### config.mk
export PLATFORM = ihp-sg13g2
export DESIGN_NAME = tl_rx_fc_credit_ctrl_flat
export DESIGN_NICKNAME = d
export VERILOG_FILES = /design/src/rtl/tl_rx_fc_credit_ctrl_pkg.sv /design/src/rtl/tl_rx_fc_credit_ctrl_if.sv /design/src/rtl/tl_rx_fc_dw2cred.sv /design/src/rtl/tl_rx_fc_credit_ctrl.sv /design/src/flat_wrapper.sv
export SDC_FILE = /design/constraint.sdc
export NUM_CORES = 1
export LEC_CHECK = 0
export BUFFER_PORTS_ARGS = -buffer_cell sg13g2_buf_1
export CAP_MARGIN = 20
export CELL_PAD_IN_SITES_DETAIL_PLACEMENT = 0
export CELL_PAD_IN_SITES_GLOBAL_PLACEMENT = 2
export CORE_MARGIN = 20
export CORE_UTILIZATION = 35
export CTS_BUF_LIST = sg13g2_buf_16
export DETAILED_ROUTE_END_ITERATION = 6
export GPL_ROUTABILITY_DRIVEN = 0
export PLACE_DENSITY = 0.77
export SKIP_CTS_REPAIR_TIMING = 1
export SLEW_MARGIN = 20
export SYNTH_ARGS = -nofsm -noshare
export SYNTH_HDL_FRONTEND = slang
export SYNTH_SLANG_ARGS = --single-unit
### constraint.sdc
create_clock -name clk -period 3.5 [get_ports clk]
set_input_delay 0.175 -clock clk [delete_from_list [all_inputs] [get_ports clk]]
set_output_delay 0.175 -clock clk [all_outputs]
set_load 0.02 [all_outputs]
### src/rtl/tl_rx_fc_credit_ctrl_pkg.sv
// Shared definitions for the TL RX flow-control credit controller:
// type and scale encodings, granule shifts and the scheduler state type.
package tl_rx_fc_pkg;

  localparam logic [1:0] FC_P   = 2'd0;
  localparam logic [1:0] FC_NP  = 2'd1;
  localparam logic [1:0] FC_CPL = 2'd2;

  localparam logic [1:0] SCALE_NONE = 2'b00;
  localparam logic [1:0] SCALE_1    = 2'b01;
  localparam logic [1:0] SCALE_4    = 2'b10;
  localparam logic [1:0] SCALE_16   = 2'b11;

  // data granule = 4/16/64 DW
  localparam logic [2:0] DATA_SHIFT_S1  = 3'd2;
  localparam logic [2:0] DATA_SHIFT_S4  = 3'd4;
  localparam logic [2:0] DATA_SHIFT_S16 = 3'd6;

  // header granule = 1/4/16 headers
  localparam logic [2:0] HDR_SHIFT_S1  = 3'd0;
  localparam logic [2:0] HDR_SHIFT_S4  = 3'd2;
  localparam logic [2:0] HDR_SHIFT_S16 = 3'd4;

  typedef enum logic {
    ST_IDLE = 1'b0,
    ST_REQ  = 1'b1
  } upd_state_e;

  function automatic logic [2:0] data_shift(input logic [1:0] scale);
    case (scale)
      SCALE_4:  return DATA_SHIFT_S4;
      SCALE_16: return DATA_SHIFT_S16;
      default:  return DATA_SHIFT_S1;
    endcase
  endfunction

  function automatic logic [2:0] hdr_shift(input logic [1:0] scale);
    case (scale)
      SCALE_4:  return HDR_SHIFT_S4;
      SCALE_16: return HDR_SHIFT_S16;
      default:  return HDR_SHIFT_S1;
    endcase
  endfunction

endpackage

### src/rtl/tl_rx_fc_credit_ctrl_if.sv
// UpdateFC request channel from the credit controller to the DLLP scheduler.
interface tl_rx_fc_credit_ctrl_if #(
  parameter int HDR_FIELD_W  = 12,
  parameter int DATA_FIELD_W = 16
) ();
  logic                    upd_valid;
  logic                    upd_ready;
  logic [1:0]              upd_type;
  logic [HDR_FIELD_W-1:0]  upd_hdr_fc;
  logic [DATA_FIELD_W-1:0] upd_data_fc;

  modport master (output upd_valid, upd_type, upd_hdr_fc, upd_data_fc,
                  input  upd_ready);
  modport slave  (input  upd_valid, upd_type, upd_hdr_fc, upd_data_fc,
                  output upd_ready);
endinterface

### src/rtl/tl_rx_fc_dw2cred.sv
// DW count to data-credit conversion: ceil(dw / granule), granule set by scale.
module tl_rx_fc_dw2cred
  import tl_rx_fc_pkg::*;
#(
  parameter int PAYLOAD_LENGTH = 10
) (
  input  logic [1:0]                scale,
  input  logic [PAYLOAD_LENGTH-1:0] dw,
  output logic [PAYLOAD_LENGTH-1:0] creds
);
  localparam logic [PAYLOAD_LENGTH:0] ONE = (PAYLOAD_LENGTH+1)'(1);

  logic [2:0]              shift;
  logic [PAYLOAD_LENGTH:0] rounded;

  // round up by adding granule-1 before shifting; 0 DW stays 0
  always_comb begin
    shift   = data_shift(scale);
    rounded = {1'b0, dw} + ((ONE << shift) - ONE);
    creds   = PAYLOAD_LENGTH'(rounded >> shift);
  end
endmodule

### src/rtl/tl_rx_fc_credit_ctrl.sv
// Receive-side FC credit controller: per-type allocated/received counters,
// overflow detection and round-robin UpdateFC scheduling.
// Optional macro TL_RX_FC_UPD_TIMER_EN adds a periodic forced re-advertise.
//
// state   | meaning
// IDLE    | no request outstanding; pick next pending type round-robin
// REQ     | upd_valid high, latched fields held until upd_ready
module tl_rx_fc_credit_ctrl
  import tl_rx_fc_pkg::*;
#(
  parameter int NUM_TYPES        = 3,
  parameter int PAYLOAD_LENGTH   = 10,
  parameter int HDR_FIELD_W      = 12,
  parameter int DATA_FIELD_W     = 16,
  parameter int HDR_INIT_CREDS   = 32,
  parameter int DATA_INIT_CREDS  = 256,
  parameter int UPD_THRESH       = 8,
  parameter int UPD_TIMER_CYCLES = 4096
) (
  input  logic                      clk,
  input  logic                      arst_n,
  input  logic [2*NUM_TYPES-1:0]    cfg_hdr_scale,
  input  logic [2*NUM_TYPES-1:0]    cfg_data_scale,
  input  logic                      rx_valid,
  input  logic [1:0]                rx_type,
  input  logic [PAYLOAD_LENGTH-1:0] rx_dw,
  input  logic                      rel_valid,
  input  logic [1:0]                rel_type,
  input  logic [PAYLOAD_LENGTH-1:0] rel_dw,
  tl_rx_fc_credit_ctrl_if.master    upd,
  output logic                      overflow_err,
  output logic [1:0]                err_type
);
  localparam logic [HDR_FIELD_W-1:0]  HDR_INIT    = HDR_FIELD_W'(HDR_INIT_CREDS);
  localparam logic [DATA_FIELD_W-1:0] DATA_INIT   = DATA_FIELD_W'(DATA_INIT_CREDS);
  localparam logic [HDR_FIELD_W-1:0]  HDR_ONE     = HDR_FIELD_W'(1);
  localparam logic [HDR_FIELD_W-1:0]  HDR_THRESH  = HDR_FIELD_W'(UPD_THRESH);
  localparam logic [DATA_FIELD_W-1:0] DATA_THRESH = DATA_FIELD_W'(UPD_THRESH);

  logic [1:0]                rx_dscale, rel_dscale;
  logic [PAYLOAD_LENGTH-1:0] rx_creds, rel_creds;
  logic [3:0]                hdr_mask [NUM_TYPES];

  logic [HDR_FIELD_W-1:0]  alloc_hdr [NUM_TYPES], alloc_hdr_nxt [NUM_TYPES];
  logic [DATA_FIELD_W-1:0] alloc_data[NUM_TYPES], alloc_data_nxt[NUM_TYPES];
  logic [HDR_FIELD_W-1:0]  recv_hdr  [NUM_TYPES], recv_hdr_nxt  [NUM_TYPES];
  logic [DATA_FIELD_W-1:0] recv_data [NUM_TYPES], recv_data_nxt [NUM_TYPES];
  logic [3:0]              rel_res   [NUM_TYPES], rel_res_nxt   [NUM_TYPES];
  logic [3:0]              rx_res    [NUM_TYPES], rx_res_nxt    [NUM_TYPES];
  logic [HDR_FIELD_W-1:0]  adv_hdr   [NUM_TYPES];
  logic [DATA_FIELD_W-1:0] adv_data  [NUM_TYPES];

  logic [HDR_FIELD_W-1:0]  hdr_room;
  logic [DATA_FIELD_W-1:0] data_room;
  logic                    ovf_nxt;

  logic [NUM_TYPES-1:0] pend, force_q;
  upd_state_e           state, state_nxt;
  logic [1:0]           grant, last_q;
  logic                 grant_found, hs;
  int                   rr_idx;

  // per-event scale selection and header granule masks
  always_comb begin
    rx_dscale  = '0;
    rel_dscale = '0;
    for (int t = 0; t < NUM_TYPES; t++) begin
      if (rx_type == 2'(t))  rx_dscale  = cfg_data_scale[2*t +: 2];
      if (rel_type == 2'(t)) rel_dscale = cfg_data_scale[2*t +: 2];
      hdr_mask[t] = (4'd1 << hdr_shift(cfg_hdr_scale[2*t +: 2])) - 4'd1;
    end
  end

  tl_rx_fc_dw2cred #(.PAYLOAD_LENGTH(PAYLOAD_LENGTH)) u_rx_cvt (
    .scale(rx_dscale), .dw(rx_dw), .creds(rx_creds));

  tl_rx_fc_dw2cred #(.PAYLOAD_LENGTH(PAYLOAD_LENGTH)) u_rel_cvt (
    .scale(rel_dscale), .dw(rel_dw), .creds(rel_creds));

  // next counter values; header advances when the residue wraps
  always_comb begin
    for (int t = 0; t < NUM_TYPES; t++) begin
      alloc_hdr_nxt[t]  = alloc_hdr[t];
      alloc_data_nxt[t] = alloc_data[t];
      recv_hdr_nxt[t]   = recv_hdr[t];
      recv_data_nxt[t]  = recv_data[t];
      rel_res_nxt[t]    = rel_res[t];
      rx_res_nxt[t]     = rx_res[t];
      if (rel_valid && rel_type == 2'(t)) begin
        if (rel_res[t] == hdr_mask[t]) begin
          rel_res_nxt[t]   = '0;
          alloc_hdr_nxt[t] = alloc_hdr[t] + HDR_ONE;
        end else begin
          rel_res_nxt[t] = rel_res[t] + 4'd1;
        end
        alloc_data_nxt[t] = alloc_data[t] + DATA_FIELD_W'(rel_creds);
      end
      if (rx_valid && rx_type == 2'(t)) begin
        if (rx_res[t] == hdr_mask[t]) begin
          rx_res_nxt[t]   = '0;
          recv_hdr_nxt[t] = recv_hdr[t] + HDR_ONE;
        end else begin
          rx_res_nxt[t] = rx_res[t] + 4'd1;
        end
        recv_data_nxt[t] = recv_data[t] + DATA_FIELD_W'(rx_creds);
      end
    end
  end

  // overflow: post-update room has gone "negative" (MSB set)
  always_comb begin
    ovf_nxt   = 1'b0;
    hdr_room  = '0;
    data_room = '0;
    for (int t = 0; t < NUM_TYPES; t++) begin
      if (rx_valid && rx_type == 2'(t)) begin
        hdr_room  = alloc_hdr_nxt[t] - recv_hdr_nxt[t];
        data_room = alloc_data_nxt[t] - recv_data_nxt[t];
        ovf_nxt   = hdr_room[HDR_FIELD_W-1] | data_room[DATA_FIELD_W-1];
      end
    end
  end

  // counter registers; advertised copy taken on handshake
  always_ff @(posedge clk or negedge arst_n) begin
    if (!arst_n) begin
      for (int t = 0; t < NUM_TYPES; t++) begin
        alloc_hdr[t]  <= HDR_INIT;
        alloc_data[t] <= DATA_INIT;
        recv_hdr[t]   <= '0;
        recv_data[t]  <= '0;
        rel_res[t]    <= '0;
        rx_res[t]     <= '0;
        adv_hdr[t]    <= HDR_INIT;
        adv_data[t]   <= DATA_INIT;
      end
    end else begin
      for (int t = 0; t < NUM_TYPES; t++) begin
        alloc_hdr[t]  <= alloc_hdr_nxt[t];
        alloc_data[t] <= alloc_data_nxt[t];
        recv_hdr[t]   <= recv_hdr_nxt[t];
        recv_data[t]  <= recv_data_nxt[t];
        rel_res[t]    <= rel_res_nxt[t];
        rx_res[t]     <= rx_res_nxt[t];
      end
      if (hs) begin
        adv_hdr[upd.upd_type]  <= upd.upd_hdr_fc;
        adv_data[upd.upd_type] <= upd.upd_data_fc;
      end
    end
  end

  // overflow pulse register
  always_ff @(posedge clk or negedge arst_n) begin
    if (!arst_n) begin
      overflow_err <= 1'b0;
      err_type     <= '0;
    end else begin
      overflow_err <= ovf_nxt;
      if (ovf_nxt) err_type <= rx_type;
    end
  end

  // a type needs an UpdateFC once its un-advertised increment reaches threshold
  always_comb begin
    for (int t = 0; t < NUM_TYPES; t++) begin
      pend[t] = ((alloc_hdr[t] - adv_hdr[t]) >= HDR_THRESH) ||
                ((alloc_data[t] - adv_data[t]) >= DATA_THRESH) || force_q[t];
    end
  end

`ifdef TL_RX_FC_UPD_TIMER_EN
  localparam int TMR_W = (UPD_TIMER_CYCLES > 1) ? $clog2(UPD_TIMER_CYCLES) : 1;
  localparam logic [TMR_W-1:0] TMR_LOAD = TMR_W'(UPD_TIMER_CYCLES - 1);

  logic [TMR_W-1:0]     tmr_q;
  logic                 tmr_exp;
  logic [NUM_TYPES-1:0] clr_mask;

  assign tmr_exp  = (tmr_q == '0);
  assign clr_mask = hs ? (NUM_TYPES'(1) << upd.upd_type) : '0;

  // periodic timer; expiry forces a re-advertise of every type
  always_ff @(posedge clk or negedge arst_n) begin
    if (!arst_n) begin
      tmr_q   <= TMR_LOAD;
      force_q <= '0;
    end else begin
      tmr_q   <= tmr_exp ? TMR_LOAD : tmr_q - TMR_W'(1);
      force_q <= tmr_exp ? '1 : (force_q & ~clr_mask);
    end
  end
`else
  assign force_q = '0;
`endif

  assign hs            = upd.upd_valid && upd.upd_ready;
  assign upd.upd_valid = (state == ST_REQ);

  // scheduler state register
  always_ff @(posedge clk or negedge arst_n) begin
    if (!arst_n) state <= ST_IDLE;
    else         state <= state_nxt;
  end

  // round-robin grant starting after the last served type, next state
  always_comb begin
    state_nxt   = state;
    grant       = '0;
    grant_found = 1'b0;
    rr_idx      = 0;
    for (int k = 1; k <= NUM_TYPES; k++) begin
      rr_idx = (int'(last_q) + k) % NUM_TYPES;
      if (!grant_found && pend[rr_idx]) begin
        grant_found = 1'b1;
        grant       = 2'(rr_idx);
      end
    end
    case (state)
      ST_IDLE: if (grant_found)   state_nxt = ST_REQ;
      ST_REQ:  if (upd.upd_ready) state_nxt = ST_IDLE;
      default: state_nxt = ST_IDLE;
    endcase
  end

  // request fields are captured on entry to REQ and held through any stall
  always_ff @(posedge clk or negedge arst_n) begin
    if (!arst_n) begin
      upd.upd_type    <= '0;
      upd.upd_hdr_fc  <= '0;
      upd.upd_data_fc <= '0;
      last_q          <= FC_CPL;
    end else if (state == ST_IDLE && grant_found) begin
      upd.upd_type    <= grant;
      upd.upd_hdr_fc  <= alloc_hdr[grant];
      upd.upd_data_fc <= alloc_data[grant];
      last_q          <= grant;
    end
  end
endmodule
### src/flat_wrapper.sv
// flat-port wrapper written by rule: the top's interface ports become plain ports
module tl_rx_fc_credit_ctrl_flat import tl_rx_fc_pkg::*;
#(
  parameter int NUM_TYPES        = 3,
  parameter int PAYLOAD_LENGTH   = 10,
  parameter int HDR_FIELD_W      = 12,
  parameter int DATA_FIELD_W     = 16,
  parameter int HDR_INIT_CREDS   = 32,
  parameter int DATA_INIT_CREDS  = 256,
  parameter int UPD_THRESH       = 8,
  parameter int UPD_TIMER_CYCLES = 4096
)
  (clk, arst_n, cfg_hdr_scale, cfg_data_scale, rx_valid, rx_type, rx_dw, rel_valid, rel_type, rel_dw, overflow_err, err_type, upd_upd_valid, upd_upd_type, upd_upd_hdr_fc, upd_upd_data_fc, upd_upd_ready);
  tl_rx_fc_credit_ctrl_if #(.HDR_FIELD_W(HDR_FIELD_W), .DATA_FIELD_W(DATA_FIELD_W)) upd_i ();
  input  logic clk;
  input  logic arst_n;
  input  logic [2*NUM_TYPES-1:0] cfg_hdr_scale;
  input  logic [2*NUM_TYPES-1:0] cfg_data_scale;
  input  logic rx_valid;
  input  logic [1:0] rx_type;
  input  logic [PAYLOAD_LENGTH-1:0] rx_dw;
  input  logic rel_valid;
  input  logic [1:0] rel_type;
  input  logic [PAYLOAD_LENGTH-1:0] rel_dw;
  output logic overflow_err;
  output logic [1:0] err_type;
  output wire logic [$bits(upd_i.upd_valid)-1:0] upd_upd_valid;
  output wire logic [$bits(upd_i.upd_type)-1:0] upd_upd_type;
  output wire logic [$bits(upd_i.upd_hdr_fc)-1:0] upd_upd_hdr_fc;
  output wire logic [$bits(upd_i.upd_data_fc)-1:0] upd_upd_data_fc;
  input wire logic [$bits(upd_i.upd_ready)-1:0] upd_upd_ready;
  assign upd_upd_valid = upd_i.upd_valid;
  assign upd_upd_type = upd_i.upd_type;
  assign upd_upd_hdr_fc = upd_i.upd_hdr_fc;
  assign upd_upd_data_fc = upd_i.upd_data_fc;
  assign upd_i.upd_ready = upd_upd_ready;
  tl_rx_fc_credit_ctrl #(.NUM_TYPES(NUM_TYPES), .PAYLOAD_LENGTH(PAYLOAD_LENGTH), .HDR_FIELD_W(HDR_FIELD_W), .DATA_FIELD_W(DATA_FIELD_W), .HDR_INIT_CREDS(HDR_INIT_CREDS), .DATA_INIT_CREDS(DATA_INIT_CREDS), .UPD_THRESH(UPD_THRESH), .UPD_TIMER_CYCLES(UPD_TIMER_CYCLES)) u_core (.clk(clk), .arst_n(arst_n), .cfg_hdr_scale(cfg_hdr_scale), .cfg_data_scale(cfg_data_scale), .rx_valid(rx_valid), .rx_type(rx_type), .rx_dw(rx_dw), .rel_valid(rel_valid), .rel_type(rel_type), .rel_dw(rel_dw), .upd(upd_i), .overflow_err(overflow_err), .err_type(err_type));
endmodule
### ihp-sg13g2_excerpts/config.mk
# Some lines of ihp-sg13g2/config.mk
# A value set with ?= is a default, which the design's own settings replace.
export DONT_USE_CELLS += \
sg13g2_lgcp_1 \
sg13g2_sighold \
sg13g2_slgcp_1 \
sg13g2_dfrbp_2
export CORE_MARGIN ?= 17.5
export PLACE_DENSITY ?= 0.65
export MIN_ROUTING_LAYER    ?= Metal2
export MAX_ROUTING_LAYER    ?= Metal5
### ihp-sg13g2_excerpts/tech.lef
# Some lines of ihp-sg13g2/lef/sg13g2_tech.lef
LAYER Metal2
  TYPE ROUTING ;
  DIRECTION VERTICAL ;
  PITCH 0.48 ;
  WIDTH 0.20 ;
END Metal2
LAYER Metal3
  TYPE ROUTING ;
  DIRECTION HORIZONTAL ;
  PITCH 0.42 ;
  WIDTH 0.20 ;
END Metal3
LAYER Metal4
  TYPE ROUTING ;
  DIRECTION VERTICAL ;
  PITCH 0.48 ;
  WIDTH 0.20 ;
END Metal4
LAYER Metal5
  TYPE ROUTING ;
  DIRECTION HORIZONTAL ;
  PITCH 0.42 ;
  WIDTH 0.20 ;
END Metal5
# Some lines of ihp-sg13g2/lef/sg13g2_stdcell.lef
SITE CoreSite
  CLASS CORE ;
  SIZE 0.48 BY 3.78 ;
END CoreSite
### ihp-sg13g2_excerpts/setRC.tcl
# Some lines of ihp-sg13g2/setRC.tcl
# kohm/um and pF/um, for estimates until the routed wires are extracted.
set_layer_rc -layer Metal2 -resistance 2.53519E-03 -capacitance 1.69121E-04
set_layer_rc -layer Metal3 -resistance 1.54329E-03 -capacitance 1.82832E-04
set_layer_rc -layer Metal4 -resistance 6.31424E-04 -capacitance 1.66454E-04
set_layer_rc -layer Metal5 -resistance 6.84051E-04 -capacitance 8.57431E-05
set_wire_rc -signal -resistance 2.07259E-03 -capacitance 1.73072E-04
set_wire_rc -clock -resistance 2.48603E-03 -capacitance 1.44812E-04
### ihp-sg13g2_excerpts/cells.lib
/* An excerpt, not the whole library; the values are those that the flow read. It holds, for a
   selection of cell families, the type with the most total area after synthesis (run 1). Some cells
   of the worst setup path after layout (run 1) are included. Some of that path's arcs have their
   delay table, with only the index points near the path's slews and loads. Of an arc's conditions,
   only those that set its delay on the path are kept. The other tables are samples, cut to their
   first index points. Everything else is left out. */
/* ihp-sg13g2/lib/sg13g2_stdcell_typ_1p20V_25C.lib */
library (sg13g2_stdcell_typ_1p20V_25C) {
  delay_model : table_lookup;
  capacitive_load_unit (1,pf);
  leakage_power_unit : "1pW";
  time_unit : "1ns";
  voltage_unit : "1V";
  nom_temperature : 25;
  nom_voltage : 1.2;
  operating_conditions (sg13g2_stdcell_typ_1p20V_25C) {
    process : 1;
    temperature : 25;
    voltage : 1.2;
  }
  lu_table_template (TIMING_DELAY_7x7ds1) {
    variable_1 : input_net_transition;
    variable_2 : total_output_net_capacitance;
  }
  power_lut_template (passive_POWER_7x1ds1) {
    variable_1 : input_transition_time;
  }
  cell (sg13g2_a221oi_1) {
    area : 14.5152;
    pin (Y) {
      direction : "output";
      function : "!((A1*A2)+(B1*B2)+C1)";
      max_capacitance : 0.3;
      timing () {
        related_pin : "B1";
        timing_sense : negative_unate;
        timing_type : combinational;
        when : "(A1 * !A2 * B2 * !C1)";
        cell_rise (TIMING_DELAY_7x7ds1) {
          index_1 ("0.0186, 0.0966, 0.174");
          index_2 ("0.001, 0.0234");
          values ( \
            "0.0954356, 0.296232", \
            "0.122105, 0.32595", \
            "0.141586, 0.351917" \
          );
        }
      }
    }
    pin (A1) {
      direction : "input";
      capacitance : 0.00296655;
    }
    pin (A2) {
      direction : "input";
      capacitance : 0.00300247;
    }
    pin (B1) {
      direction : "input";
      capacitance : 0.00292453;
    }
    pin (B2) {
      direction : "input";
      capacitance : 0.00302059;
    }
    pin (C1) {
      direction : "input";
      capacitance : 0.0028559;
    }
  }
  cell (sg13g2_buf_1) {
    area : 7.2576;
    pin (X) {
      direction : "output";
      function : "A";
      max_capacitance : 0.3;
      timing () {
        related_pin : "A";
        timing_sense : positive_unate;
        timing_type : combinational;
        cell_rise (TIMING_DELAY_7x7ds1) {
          index_1 ("0.0186, 0.0966, 0.174");
          index_2 ("0.001, 0.0234");
          values ( \
            "0.0497009, 0.115315", \
            "0.0829743, 0.149228", \
            "0.103788, 0.170779" \
          );
        }
      }
    }
    pin (A) {
      direction : "input";
      capacitance : 0.00226339;
    }
  }
  cell (sg13g2_dfrbpq_1) {
    area : 48.9888;
    cell_leakage_power : 510.516;
    pin (Q) {
      direction : "output";
      function : "IQ";
      max_capacitance : 0.3;
    }
    pin (CLK) {
      direction : "input";
      capacitance : 0.00276968;
      internal_power () {
        rise_power (passive_POWER_7x1ds1) {
          index_1 ("0.0186, 0.0966, 0.174");
          values ( \
            "0.0110468, 0.0106605, 0.0106869" \
          );
        }
      }
    }
    pin (D) {
      direction : "input";
      capacitance : 0.00141962;
    }
    pin (RESET_B) {
      direction : "input";
      capacitance : 0.00508666;
    }
    ff (IQ,IQN) {
      clear : "RESET_B'";
      clocked_on : "CLK";
      next_state : "D";
    }
  }
  cell (sg13g2_mux2_1) {
    area : 18.144;
    cell_leakage_power : 246.339;
    pin (X) {
      direction : "output";
      function : "(!S*A0)+(S*A1)";
      max_capacitance : 0.3;
    }
    pin (A0) {
      direction : "input";
      capacitance : 0.00278055;
    }
    pin (A1) {
      direction : "input";
      capacitance : 0.00288461;
    }
    pin (S) {
      direction : "input";
      capacitance : 0.00505031;
    }
  }
  cell (sg13g2_nand3_1) {
    area : 9.072;
    pin (Y) {
      direction : "output";
      function : "!(A*B*C)";
      max_capacitance : 0.3;
      timing () {
        related_pin : "B";
        timing_sense : negative_unate;
        timing_type : combinational;
        cell_fall (TIMING_DELAY_7x7ds1) {
          index_1 ("0.0186, 0.0966, 0.174");
          index_2 ("0.001, 0.0234, 0.039");
          values ( \
            "0.0533148, 0.188643, 0.281644", \
            "0.0793009, 0.223065, 0.316535", \
            "0.0964369, 0.254611, 0.349713" \
          );
        }
      }
    }
    pin (A) {
      direction : "input";
      capacitance : 0.00287977;
    }
    pin (B) {
      direction : "input";
      capacitance : 0.00300949;
    }
    pin (C) {
      direction : "input";
      capacitance : 0.00297917;
    }
  }
  cell (sg13g2_nor2_2) {
    area : 10.8864;
    pin (Y) {
      direction : "output";
      function : "!(A+B)";
      max_capacitance : 0.3;
      timing () {
        related_pin : "A";
        timing_sense : negative_unate;
        timing_type : combinational;
        cell_fall (TIMING_DELAY_7x7ds1) {
          index_1 ("0.0186, 0.0966");
          index_2 ("0.001, 0.0234");
          values ( \
            "0.0236448, 0.0508169", \
            "0.0488899, 0.091966" \
          );
        }
      }
    }
    pin (A) {
      direction : "input";
      capacitance : 0.00580332;
    }
    pin (B) {
      direction : "input";
      capacitance : 0.00560432;
    }
  }
  cell (sg13g2_o21ai_1) {
    area : 9.072;
    cell_leakage_power : 126.64;
    pin (Y) {
      direction : "output";
      function : "!((A1+A2)*B1)";
      max_capacitance : 0.3;
    }
    pin (A1) {
      direction : "input";
      capacitance : 0.00337155;
    }
    pin (A2) {
      direction : "input";
      capacitance : 0.0033406;
    }
    pin (B1) {
      direction : "input";
      capacitance : 0.00320963;
    }
  }
  cell (sg13g2_xnor2_1) {
    area : 14.5152;
    cell_leakage_power : 194.767;
    pin (Y) {
      direction : "output";
      function : "!(A^B)";
      max_capacitance : 0.3;
    }
    pin (A) {
      direction : "input";
      capacitance : 0.00562179;
    }
    pin (B) {
      direction : "input";
      capacitance : 0.00508831;
    }
  }
}
After elaboration in Yosys (flattened, before gate mapping):

Cells that the tools add are included.

* input bits: 41
* word-level logic and storage cells: 205
* output and inout bits: 34
* bits in registers: 312

* add/sub/neg operators: 40
* reductions and logical operators: 18
* eq/ne operators: 20
* bitwise logic cells: 6
* divide/modulo/power cells: 3
* muxes and demuxes: 68
* order comparisons: 12
* shifts and indexed selects: 7

Operators with widths (number)
* $mux W12: 15
* $mux W16: 9
* $add A16 B10 Y16: 6
* $lt A32 B4 Y1 const B: 3
* $mod A32 B3 Y32 const B: 3
* $sub A16 B16 Y16: 6
* $add A12 B1 Y12 const B: 6
* $sub A12 B12 Y12: 6
* $bwmux W48: 1
* $ge A16 B4 Y1 const B: 3
* $bwmux W36: 1
* $ge A12 B4 Y1 const B: 3
* $bmux W16 S2: 1
* $demux W16 S2: 1
* $pmux W3 S2: 5
* $add A4 B1 Y4 const B: 6
* $bmux W12 S2: 1
* $demux W12 S2: 1
* $eq A2 B2 Y1 const B: 12
* $eq A4 B4 Y1: 6
* $mux W4: 6
* $add A10 B11 Y11: 2
* $shl A1 B3 Y11 const A: 2
* $shr A11 B3 Y10: 2
* 19 further kinds: 67

Depth between registers and ports, before layout:

Gate-level depths: netlist (run 1).

* depth in word-level cells: 17
* gate-level depth with buffers: 30
* depth with buffers taken out: 21

By module:

A second synthesis (run 1) with hierarchy kept.

* cells, all modules: 3521
* area total of the unflattened synthesis: 46849.1 um^2

By module, submodules not included
* tl_rx_fc_credit_ctrl: cells an instance 3289, times used 1, area each 44545.2 um^2
* tl_rx_fc_dw2cred: cells an instance 116, times used 2, area each 1152.0 um^2

Worst setup path after synthesis (run 1):

Ideal clock, no wire load.

* path kind: in2reg
* from: in rel_dw[3]
* to: reg u_core.overflow_err
* library setup time: 0.119 ns
* path buffers: 8
* cell stages on the path: 28
* slack: 0.112 ns
* arrival time: 3.269 ns
* required time: 3.381 ns
* path through: buf_8 -> or4_1 -> buf_4 -> o21ai_1 -> nand3b_1 -> buf_4 -> a221oi_1 -> or2_1 -> buf_8 -> nand3_1 -> buf_4 -> a221oi_1 -> a21o_2 -> buf_8 -> nor2_2 -> or4_1 -> buf_4 -> nor2_2 -> and3_2 -> buf_8 -> nand3_1 -> xor2_1 -> nor2_1 -> a221oi_1 -> nand4_1 -> and3_1 -> nor4_2 -> nand2b_1

* word-level cells in the longest chain between the ends: 9
* elaborated cells on any way between the ends: 17

RTL lines
* from (decl): RTL line flat_wrapper.sv:24 `input logic [PAYLOAD_LENGTH-1:0] rel_dw;`
* $add A10 B11 Y11 *: RTL line tl_rx_fc_dw2cred.sv:19 `rounded = {1'b0, dw} + ((ONE << shift) - ONE);`
* $shr A11 B3 Y10 *: RTL line tl_rx_fc_dw2cred.sv:20 `creds = PAYLOAD_LENGTH'(rounded >> shift);`
* $add A16 B10 Y16: RTL line tl_rx_fc_credit_ctrl.sv:96 `alloc_data_nxt[t] = alloc_data[t] + DATA_FIELD_W'(rel_creds);`
* $mux W16: RTL line tl_rx_fc_credit_ctrl.sv:89 `if (rel_valid && rel_type == 2'(t)) begin`
* $sub A16 B16 Y16: RTL line tl_rx_fc_credit_ctrl.sv:118 `data_room = alloc_data_nxt[t] - recv_data_nxt[t];`
* $or A1 B1 Y1: RTL line tl_rx_fc_credit_ctrl.sv:119 `ovf_nxt = hdr_room[HDR_FIELD_W-1] | data_room[DATA_FIELD_W-1];`
* $mux W1 (2 in a row): RTL line tl_rx_fc_credit_ctrl.sv:116 `if (rx_valid && rx_type == 2'(t)) begin`
* $mux W1 *: RTL line tl_rx_fc_credit_ctrl.sv:116
* net u_core.ovf_nxt: RTL line tl_rx_fc_credit_ctrl.sv:55 `logic ovf_nxt;`
* to (signal assigned): RTL line tl_rx_fc_credit_ctrl.sv:159 `overflow_err <= ovf_nxt;`
* to (decl): RTL line tl_rx_fc_credit_ctrl.sv:31 `output logic overflow_err,`

Mark *: on every way through the listed nets, which the timed path passes. The rest lies on a longest branch.
A chain may end at the register's enable or synchronous reset.

The excerpt's cells in the synthesized netlist (run 1):

Cells by type
* dfrbpq_1: number 311, area of all instances 15235.5 um^2
* mux2_1: number 171, area of all instances 3102.6 um^2
* xnor2_1: number 188, area of all instances 2728.9 um^2
* o21ai_1: number 204, area of all instances 1850.7 um^2
* buf_1: number 222, area of all instances 1611.2 um^2
* a221oi_1: number 68, area of all instances 987.0 um^2
* nand3_1: number 101, area of all instances 916.3 um^2
* nor2_2: number 5, area of all instances 54.4 um^2
* other types (32): number 1618, area of all instances 14800.1 um^2
* total: number 2888, area of all instances 41286.7 um^2

Worst setup path after layout (run 1), arc by arc:

Loads are pin plus wire capacitance. Wire resistance can move a delay away from a plain table lookup.

* path kind: in2reg
* input arrival: 0.1750 ns

Arc by arc
* buf_16: timing arc A->X, transitions fall->fall, input wire delay 0.0003 ns, input slew 0.0006 ns, load capacitance 0.0122 pF, cell delay 0.0566 ns, output arrival 0.2319 ns
* buf_1: timing arc A->X, transitions fall->fall, input wire delay 0.0000 ns, input slew 0.0177 ns, load capacitance 0.0034 pF, cell delay 0.0582 ns, output arrival 0.2901 ns
* mux2_1: timing arc A0->X, transitions fall->fall, input wire delay 0.0000 ns, input slew 0.0206 ns, load capacitance 0.0079 pF, cell delay 0.1208 ns, output arrival 0.4109 ns
* a22oi_1: timing arc B2->Y, transitions fall->rise, input wire delay 0.0001 ns, input slew 0.0476 ns, load capacitance 0.0246 pF, cell delay 0.2009 ns, output arrival 0.6120 ns
* buf_2: timing arc A->X, transitions rise->rise, input wire delay 0.0006 ns, input slew 0.2344 ns, load capacitance 0.0190 pF, cell delay 0.1606 ns, output arrival 0.7731 ns
* nor2_2: timing arc A->Y, transitions rise->fall, input wire delay 0.0001 ns, input slew 0.0554 ns, load capacitance 0.0080 pF, cell delay 0.0464 ns, output arrival 0.8196 ns
* a221oi_1: timing arc B1->Y, transitions fall->rise, input wire delay 0.0001 ns, input slew 0.0298 ns, load capacitance 0.0065 pF, cell delay 0.1489 ns, output arrival 0.9686 ns
* buf_4: timing arc A->X, transitions rise->rise, input wire delay 0.0001 ns, input slew 0.1477 ns, load capacitance 0.0178 pF, cell delay 0.1462 ns, output arrival 1.1149 ns
* a21o_1: timing arc A2->X, transitions rise->rise, input wire delay 0.0002 ns, input slew 0.0398 ns, load capacitance 0.0122 pF, cell delay 0.1291 ns, output arrival 1.2442 ns
* nand3_1: timing arc B->Y, transitions rise->fall, input wire delay 0.0002 ns, input slew 0.0652 ns, load capacitance 0.0069 pF, cell delay 0.1058 ns, output arrival 1.3501 ns
* buf_2: timing arc A->X, transitions fall->fall, input wire delay 0.0001 ns, input slew 0.1043 ns, load capacitance 0.0106 pF, cell delay 0.1129 ns, output arrival 1.4631 ns
* buf_1: timing arc A->X, transitions fall->fall, input wire delay 0.0001 ns, input slew 0.0314 ns, load capacitance 0.0045 pF, cell delay 0.0666 ns, output arrival 1.5298 ns
* [... 18 more ...]
* buf_1: timing arc A->X, transitions rise->rise, input wire delay 0.0001 ns, input slew 0.0354 ns, load capacitance 0.0040 pF, cell delay 0.0658 ns, output arrival 2.9776 ns
* buf_1: timing arc A->X, transitions rise->rise, input wire delay 0.0000 ns, input slew 0.0267 ns, load capacitance 0.0033 pF, cell delay 0.0599 ns, output arrival 3.0375 ns
* buf_1: timing arc A->X, transitions rise->rise, input wire delay 0.0000 ns, input slew 0.0237 ns, load capacitance 0.0058 pF, cell delay 0.0659 ns, output arrival 3.1034 ns
* buf_1: timing arc A->X, transitions rise->rise, input wire delay 0.0000 ns, input slew 0.0328 ns, load capacitance 0.0038 pF, cell delay 0.0638 ns, output arrival 3.1673 ns
* buf_1: timing arc A->X, transitions rise->rise, input wire delay 0.0000 ns, input slew 0.0256 ns, load capacitance 0.0054 pF, cell delay 0.0657 ns, output arrival 3.2330 ns
* buf_1: timing arc A->X, transitions rise->rise, input wire delay 0.0001 ns, input slew 0.0315 ns, load capacitance 0.0046 pF, cell delay 0.0659 ns, output arrival 3.2990 ns
* buf_1: timing arc A->X, transitions rise->rise, input wire delay 0.0001 ns, input slew 0.0288 ns, load capacitance 0.0071 pF, cell delay 0.0720 ns, output arrival 3.3710 ns
* buf_1: timing arc A->X, transitions rise->rise, input wire delay 0.0001 ns, input slew 0.0381 ns, load capacitance 0.0052 pF, cell delay 0.0702 ns, output arrival 3.4413 ns
* buf_1: timing arc A->X, transitions rise->rise, input wire delay 0.0001 ns, input slew 0.0309 ns, load capacitance 0.0058 pF, cell delay 0.0690 ns, output arrival 3.5104 ns
* buf_1: timing arc A->X, transitions rise->rise, input wire delay 0.0001 ns, input slew 0.0331 ns, load capacitance 0.0048 pF, cell delay 0.0670 ns, output arrival 3.5775 ns
* buf_2: timing arc A->X, transitions rise->rise, input wire delay 0.0000 ns, input slew 0.0294 ns, load capacitance 0.0142 pF, cell delay 0.0813 ns, output arrival 3.6588 ns
* inv_2: timing arc A->Y, transitions rise->fall, input wire delay 0.0003 ns, input slew 0.0395 ns, load capacitance 0.0038 pF, cell delay 0.0256 ns, output arrival 3.6847 ns

* arrival time: 3.6848 ns
* required time: 3.6658 ns
* slack: -0.0189 ns

==> results of run 1 <==
-- cells by family (layout without fill, tap and decap cells) --
logic type,after synthesis,in the layout,synth area share [%]
mux,173,173,7.699
xor+xnor,247,247,8.684
simple gates,1088,1088,23.82
buf+inv,545,1024,9.717
flops,311,311,36.90
compound gates,524,524,13.18
-- worst max-delay path, delay by kind of cell --
| family | cells | cell delay [ns] |
|---|---|---|
| buffers and inverters | 34 | 2.54 |
| AOI/OAI and AO/OA | 3 | 0.48 |
| and+or+nand+nor | 3 | 0.21 |
| xor gates and xnor gates | 1 | 0.19 |
| muxes | 1 | 0.12 |
-- worst min-delay path by stage --
| stage | start | cells past startpoint | end |
|---|---|---|---|
| after CTS | upd_upd_ready | 3 | u_core.upd.upd_valid |
| after global routing | upd_upd_ready | 3 | u_core.upd.upd_valid |
| after floorplan | u_core.rel_res[7] | 1 | u_core.rel_res[7] |
| after detailed placement | u_core.rel_res[7] | 1 | u_core.rel_res[7] |
| final | upd_upd_ready | 3 | u_core.upd.upd_valid |
| after global placement | u_core.rel_res[7] | 1 | u_core.rel_res[7] |
-- state kept, by name, summed over array words and instances, names as in the netlist --
signal	count
u_core.alloc_hdr	36
u_core.adv_hdr	36
u_core.upd.upd_hdr_fc	12
u_core.recv_data	48
u_core.alloc_data	48
u_core.upd.upd_valid	1
u_core.last_q	1
u_core.err_type	2
u_core.adv_data	48
u_core.rx_res	12
u_core.upd.upd_type	2
u_core.overflow_err	1
u_core.rel_res	12
u_core.recv_hdr	36
u_core.upd.upd_data_fc	16
-- cells in the mapped netlist, drive strengths merged --
cell type    n  area [um2]
buf        312        2742
a221oi      68       987.0
nor2       210        1542
nand4       66       718.5
nor2b       60       547.9
mux4         2       76.20
or4         16       232.2
xor2        59       856.4
dfrbpq     311       15240
a21oi      144        1317
a22oi       47       509.9
nand3b      17       215.9
mux2       171        3103
nor3       114        1049
xnor2      188        2729
and2        69       626.0
nor4        41       511.7
nand2b      60       544.3
or2         37       335.7
and3        32       406.4
or3         24       304.8
a21o        61       776.6
o21ai      204        1851
nand2      223        1622
nand3      101       916.3
and4        18       261.3
inv        233        1270
-- per-layer routing --
layer   vias up  part of all wire (%)  global-route usage, %
Metal5        -                 0.026                      0
Metal2    10060                    52                  20.43
Metal3      511                    45                  13.98
Metal4       10                   3.2                0.07104
Metal1    10950                     -                      -
-- power by group through the flow --
| stage | sequential [mW] | clock [mW] | combinational, mW |
|---|---|---|---|
| global route | 7.45 | 3.33 | 7.45 |
| CTS | 7.32 | 3.19 | 6.34 |
| finish | 7.32 | 3.17 | 6.79 |
| global placement | 7.32 | 0 | 6.20 |
| detailed placement | 7.35 | 0 | 6.31 |
| floorplan | 6.82 | 0 | 4.79 |
-- final cells by class --
class	instances	area share, %
inverter	233	2.698
clock inverter	1	0.01155
timing repair buffer	741	13.01
multi-input combinational	2032	47.24
sequential	311	32.33
clock buffer	49	4.715
-- stage by stage --
| stage | TNS, ns | setup WS, ns | std cells |
|---|---|---|---|
| floorplan | 0 | 0.1121 | 2888 |
| global placement | -0.6914 | -0.2578 | 3225 |
| detailed placement | -1.400 | -0.4168 | 3225 |
| CTS | -0.5881 | -0.08605 | 3275 |
| global route | -2.059 | -0.2024 | 3367 |
| finish | -0.01894 | -0.01894 | 3367 |
==> flow_summary.toml, run 1 <==
[run_status]
status = "finished with violations"
violations = "negative setup slack"

[critical_path]
required_ns = 3.67
crit_arrival_ns = 3.68
ff2ff_setup_slack_ns = 0.12
crit_fanout = 5
cp-startpoint = "cfg_data_scale[0]"
cp-endpoint = "u_core.alloc_data[34]"
r2r-start = "u_core.adv_data[32]"
cp_slowest_cell = "a22oi_1"
cp_slowest_stage_delay_ns = 0.20
ff2ff_path_depth = 26
endpoint_kind = "register"
r2r-end = "u_core.upd.upd_data_fc[3]"
start_kind = "input port"
cpMostUsedCell = "buf_1"
crit_type = "input port to register"

[grt]
grt_max_degree = 9
grt-ovfl-total = 0
globalRouteTotalUtil_pct = 8.468
antenna_found_initial = 0
grt_pass1_wl_mm = 147.5
grt_pass1_vias = 21090

[power_and_ir_drop]
pwr-share-comb_pct = 39.3
swShare_pct = 32.68
fin_total_pwr_mw = 17.28
p_leak_nw = 4580
power.internal_mw = 11.63
vdd_drop_max_mv = 22.72
pwr-share-seq_pct = 42.4
switching_power_mw = 5.649
clkPwrFrac_pct = 18.4
p_per_area_mw_per_mm2 = 366.6

[drt]
wl_metal3_mm = 44.72
drtIter0Drc = 1136
vias_per_cell = 6.396
dr_total_vias = 21540
antenna_left = 0
dr.pass1.iters = 4
wl_per_cell_um = 29.51
dr_wl_metal4_mm = 3.207
wl_metal2_mm = 51.41
drt-total-wl_mm = 99.36
drc = 0

[synthesis]
synthCells = 2888
postSynthAreaPerCell_um2 = 14.30
synthDistinctLibCells = 40
synth_warnings = 1
ys_ff_latch = 311
synth_fp_nets = 2929
ys_seq_area_share_pct = 36.90
syn_area_mm2 = 0.04129

[timing]
slew_headroom_pct = 71.34
hold_viol = 0
finalWorstSetupSlack_ns = -0.01894
drv_fanout = 0
period_share_pct = 100.5
rsz0062_at_grt = "true"
setup_viol = 1
worst_pin_slew_ns = 0.7187
hold_slack_ns = 0.1263
final.min_clock_period_ns = 3.519
finalMaxSlewViolations = 0
finClkSkew_ns = 0.008721
max_freq_mhz = 284.2

[clocking]
cts_made_buffers = 48
clk_path_buf_depth = 3
cts_max_level = 3
clkSinkCount = 311
clk_pin_slew_ns = 0.02
cts-root-buf = "buf_16"
cts_tree = "done"
clock_latency_ns = 0.28

[placement]
place_area_mm2 = 0.04374
io_buffers = 74
dp_hpwl_mm = 80.32

[cells_and_area]
regArea_mm2 = 0.01524
final_util_pct = 40.38
finalNetCount = 3408
n_fill_cell = 7386
final_area_mm2 = 0.04714
final_common_cell = "buf_1"
antenna_cells = 0
multiInputGateArea_mm2 = 0.02227
mostFrequentLayoutCells = "buf_1, dfrbpq_1, inv_1"
final_layout_size_suffix_gt1_share_pct = 6.890
area_growth_pct = 14.18

[die]
rows = 90
core_area_mm2 = 0.1168
pin_count = 75
die_x_um = 383.5
die_h_um = 383.5
num_tap_cells = 0
initial_utilization_pct = 35.36
die-area_mm2 = 0.1470

[hold_path]
min_path_type = "input port to register"

[job]
drv_cap = 0
Power figures use the tool's default switching activity.
==> run 2, diff against run 1 <==
--- a/config.mk
+++ b/config.mk
@@ -15,6 +15,7 @@
 export DETAILED_ROUTE_END_ITERATION = 6
 export GPL_ROUTABILITY_DRIVEN = 0
 export PLACE_DENSITY = 0.77
+export SETUP_SLACK_MARGIN = 0.5
 export SKIP_CTS_REPAIR_TIMING = 1
 export SLEW_MARGIN = 20
 export SYNTH_ARGS = -nofsm -noshare
==> run 2 against run 1 <==
Compared with the run above:
- the flow still finishes with violations (negative setup slack)
- fmax decreased by 0.44%
- clock-buffer cell count stayed put
- total power up 1.1%
- register-to-register slack better by 0.05 ns
- design area rose by 0.39%
- largest cell class unchanged
==> flow_summary.toml, run 2 (same netlist as run 1, synthesis figures left out) <==
[run_status]
status = "finished with violations"
violations = "negative setup slack"

[grt]
grt_pass1_wl_mm = 151.4
grt-ovfl-total = 0
antenna_found_initial = 0
grt_pass1_vias = 21450
globalRouteTotalUtil_pct = 8.646
grt_max_degree = 9

[drt]
antenna_left = 0
wl_per_cell_um = 29.80
drc = 0
dr.pass1.iters = 5
drt-total-wl_mm = 100.1
drtIter0Drc = 1038
vias_per_cell = 6.398
dr_total_vias = 21500

[critical_path]
crit_type = "input port to register"
endpoint_kind = "register"
ff2ff_setup_slack_ns = 0.17
crit_fanout = 6
crit_arrival_ns = 3.69
required_ns = 3.66
start_kind = "input port"
cp_slowest_cell = "nor4_2"
cpMostUsedCell = "a221oi_1"
cp_slowest_stage_delay_ns = 0.25

[cells_and_area]
final_common_cell = "buf_1"
antenna_cells = 0
top_regs = "u_core.adv_data (48), u_core.alloc_data (48), u_core.recv_data (48)"
mostFrequentLayoutCells = "buf_1, dfrbpq_1, inv_1"
final_area_mm2 = 0.04732
fin_cells = 3360
finalNetCount = 3401
final_util_pct = 40.53
area_growth_pct = 14.62
final_layout_size_suffix_gt1_share_pct = 7.202

[timing]
period_share_pct = 101.0
max_freq_mhz = 282.9
fin_setup_tns_ns = -0.03439
finalWorstSetupSlack_ns = -0.03439
drv_fanout = 0
hold_viol = 0
finClkSkew_ns = 0.01035
worst_pin_slew_ns = 0.6850
setup_viol = 1
rsz0062_at_grt = "true"
slew_headroom_pct = 72.68
final.min_clock_period_ns = 3.534
finalMaxSlewViolations = 0

[die]
rows = 90
num_tap_cells = 0
die-area_mm2 = 0.1470
initial_utilization_pct = 35.36
core_area_mm2 = 0.1168
die_h_um = 383.5
pin_count = 75
die_x_um = 383.5

[clocking]
cts_max_level = 3
clkSinkCount = 311
clk_pin_slew_ns = 0.03
cts_tree = "done"
cts-root-buf = "buf_16"
cts_made_buffers = 48
clock_latency_ns = 0.28
clk_path_buf_depth = 3

[power_and_ir_drop]
swShare_pct = 32.47
switching_power_mw = 5.672
vdd_drop_max_mv = 12.31
p_per_area_mw_per_mm2 = 369.2
pwr-share-seq_pct = 41.9
pwr-share-comb_pct = 39.8
clkPwrFrac_pct = 18.3
p_leak_nw = 4570
power.internal_mw = 11.79

[placement]
io_buffers = 74
dpl.cell_count = 3244
dp_hpwl_mm = 81.68
pre_cts_ws_ns = -0.4681
place_area_mm2 = 0.04401

[job]
drv_cap = 0

[hold_path]
min_path_type = "input port to register"
-- run 2: cell types whose count changed in the layout (fill, tap and decap cells not counted), sizes merged --
cell	change
buf	-7
-- run 2: critical path: cells and delay by family --
family,cells,cell delay [ns]
muxes,1,0.22
buffers and inverters,8,0.76
and+or+nand+nor,7,1.19
xor gates and xnor gates,1,0.13
AOI/OAI and AO/OA,10,1.24
-- run 2: worst paths after layout --
| path | depth (start not counted) | start | to |
|---|---|---|---|
| min in group asynchronous | 1 | arst_n | u_core.rel_res[2] |
| max | 27 | rx_dw[2] | u_core.err_type[0] |
| min reg2reg | 1 | u_core.rx_res[9] | u_core.rx_res[9] |
| max reg2reg | 21 | u_core.alloc_hdr[14] | u_core.upd.upd_data_fc[1] |
| max in group asynchronous | 6 | arst_n | u_core.upd.upd_type[1] |
| min | 3 | upd_upd_ready | u_core.upd.upd_valid |
-- run 2: layout make-up --
cell class	count	area [um2]
Timing Repair Buffer	734	6370
Multi-Input combinational cell	2032	22210
Clock inverter	1	5.443
Fill cell	7393	69430
Clock buffer	49	2223
Sequential cell	311	15240
Inverter	233	1272
-- run 2: per-stage QoR --
| step | hold slack, ns | power (mW) |
|---|---|---|
| after global placement | 0.2769 | 13.61 |
| after floorplan | 0.2649 | 11.61 |
| final | 0.1204 | 17.47 |
| after CTS | 0.06337 | 16.97 |
| after global routing | 0.07635 | 18.44 |
| after detailed placement | 0.2844 | 13.76 |
-- run 2: layer usage --
metal | up-vias | global-route usage, % | wire, um
Metal1 | 10940 | - | -
Metal2 | 10060 | 21.00 | 52350
Metal3 | 487 | 14.23 | 45140
Metal4 | 2 | 0 | 2635
Metal5 | - | 0 | 8
-- run 2: power groups by stage --
stage	clock [mW]	sequential, mW	combinational [mW]
after floorplan	0	6.82	4.79
after global placement	0	7.32	6.29
final	3.19	7.32	6.96
after CTS	3.21	7.32	6.45
after global routing	3.34	7.46	7.64
after detailed placement	0	7.35	6.41
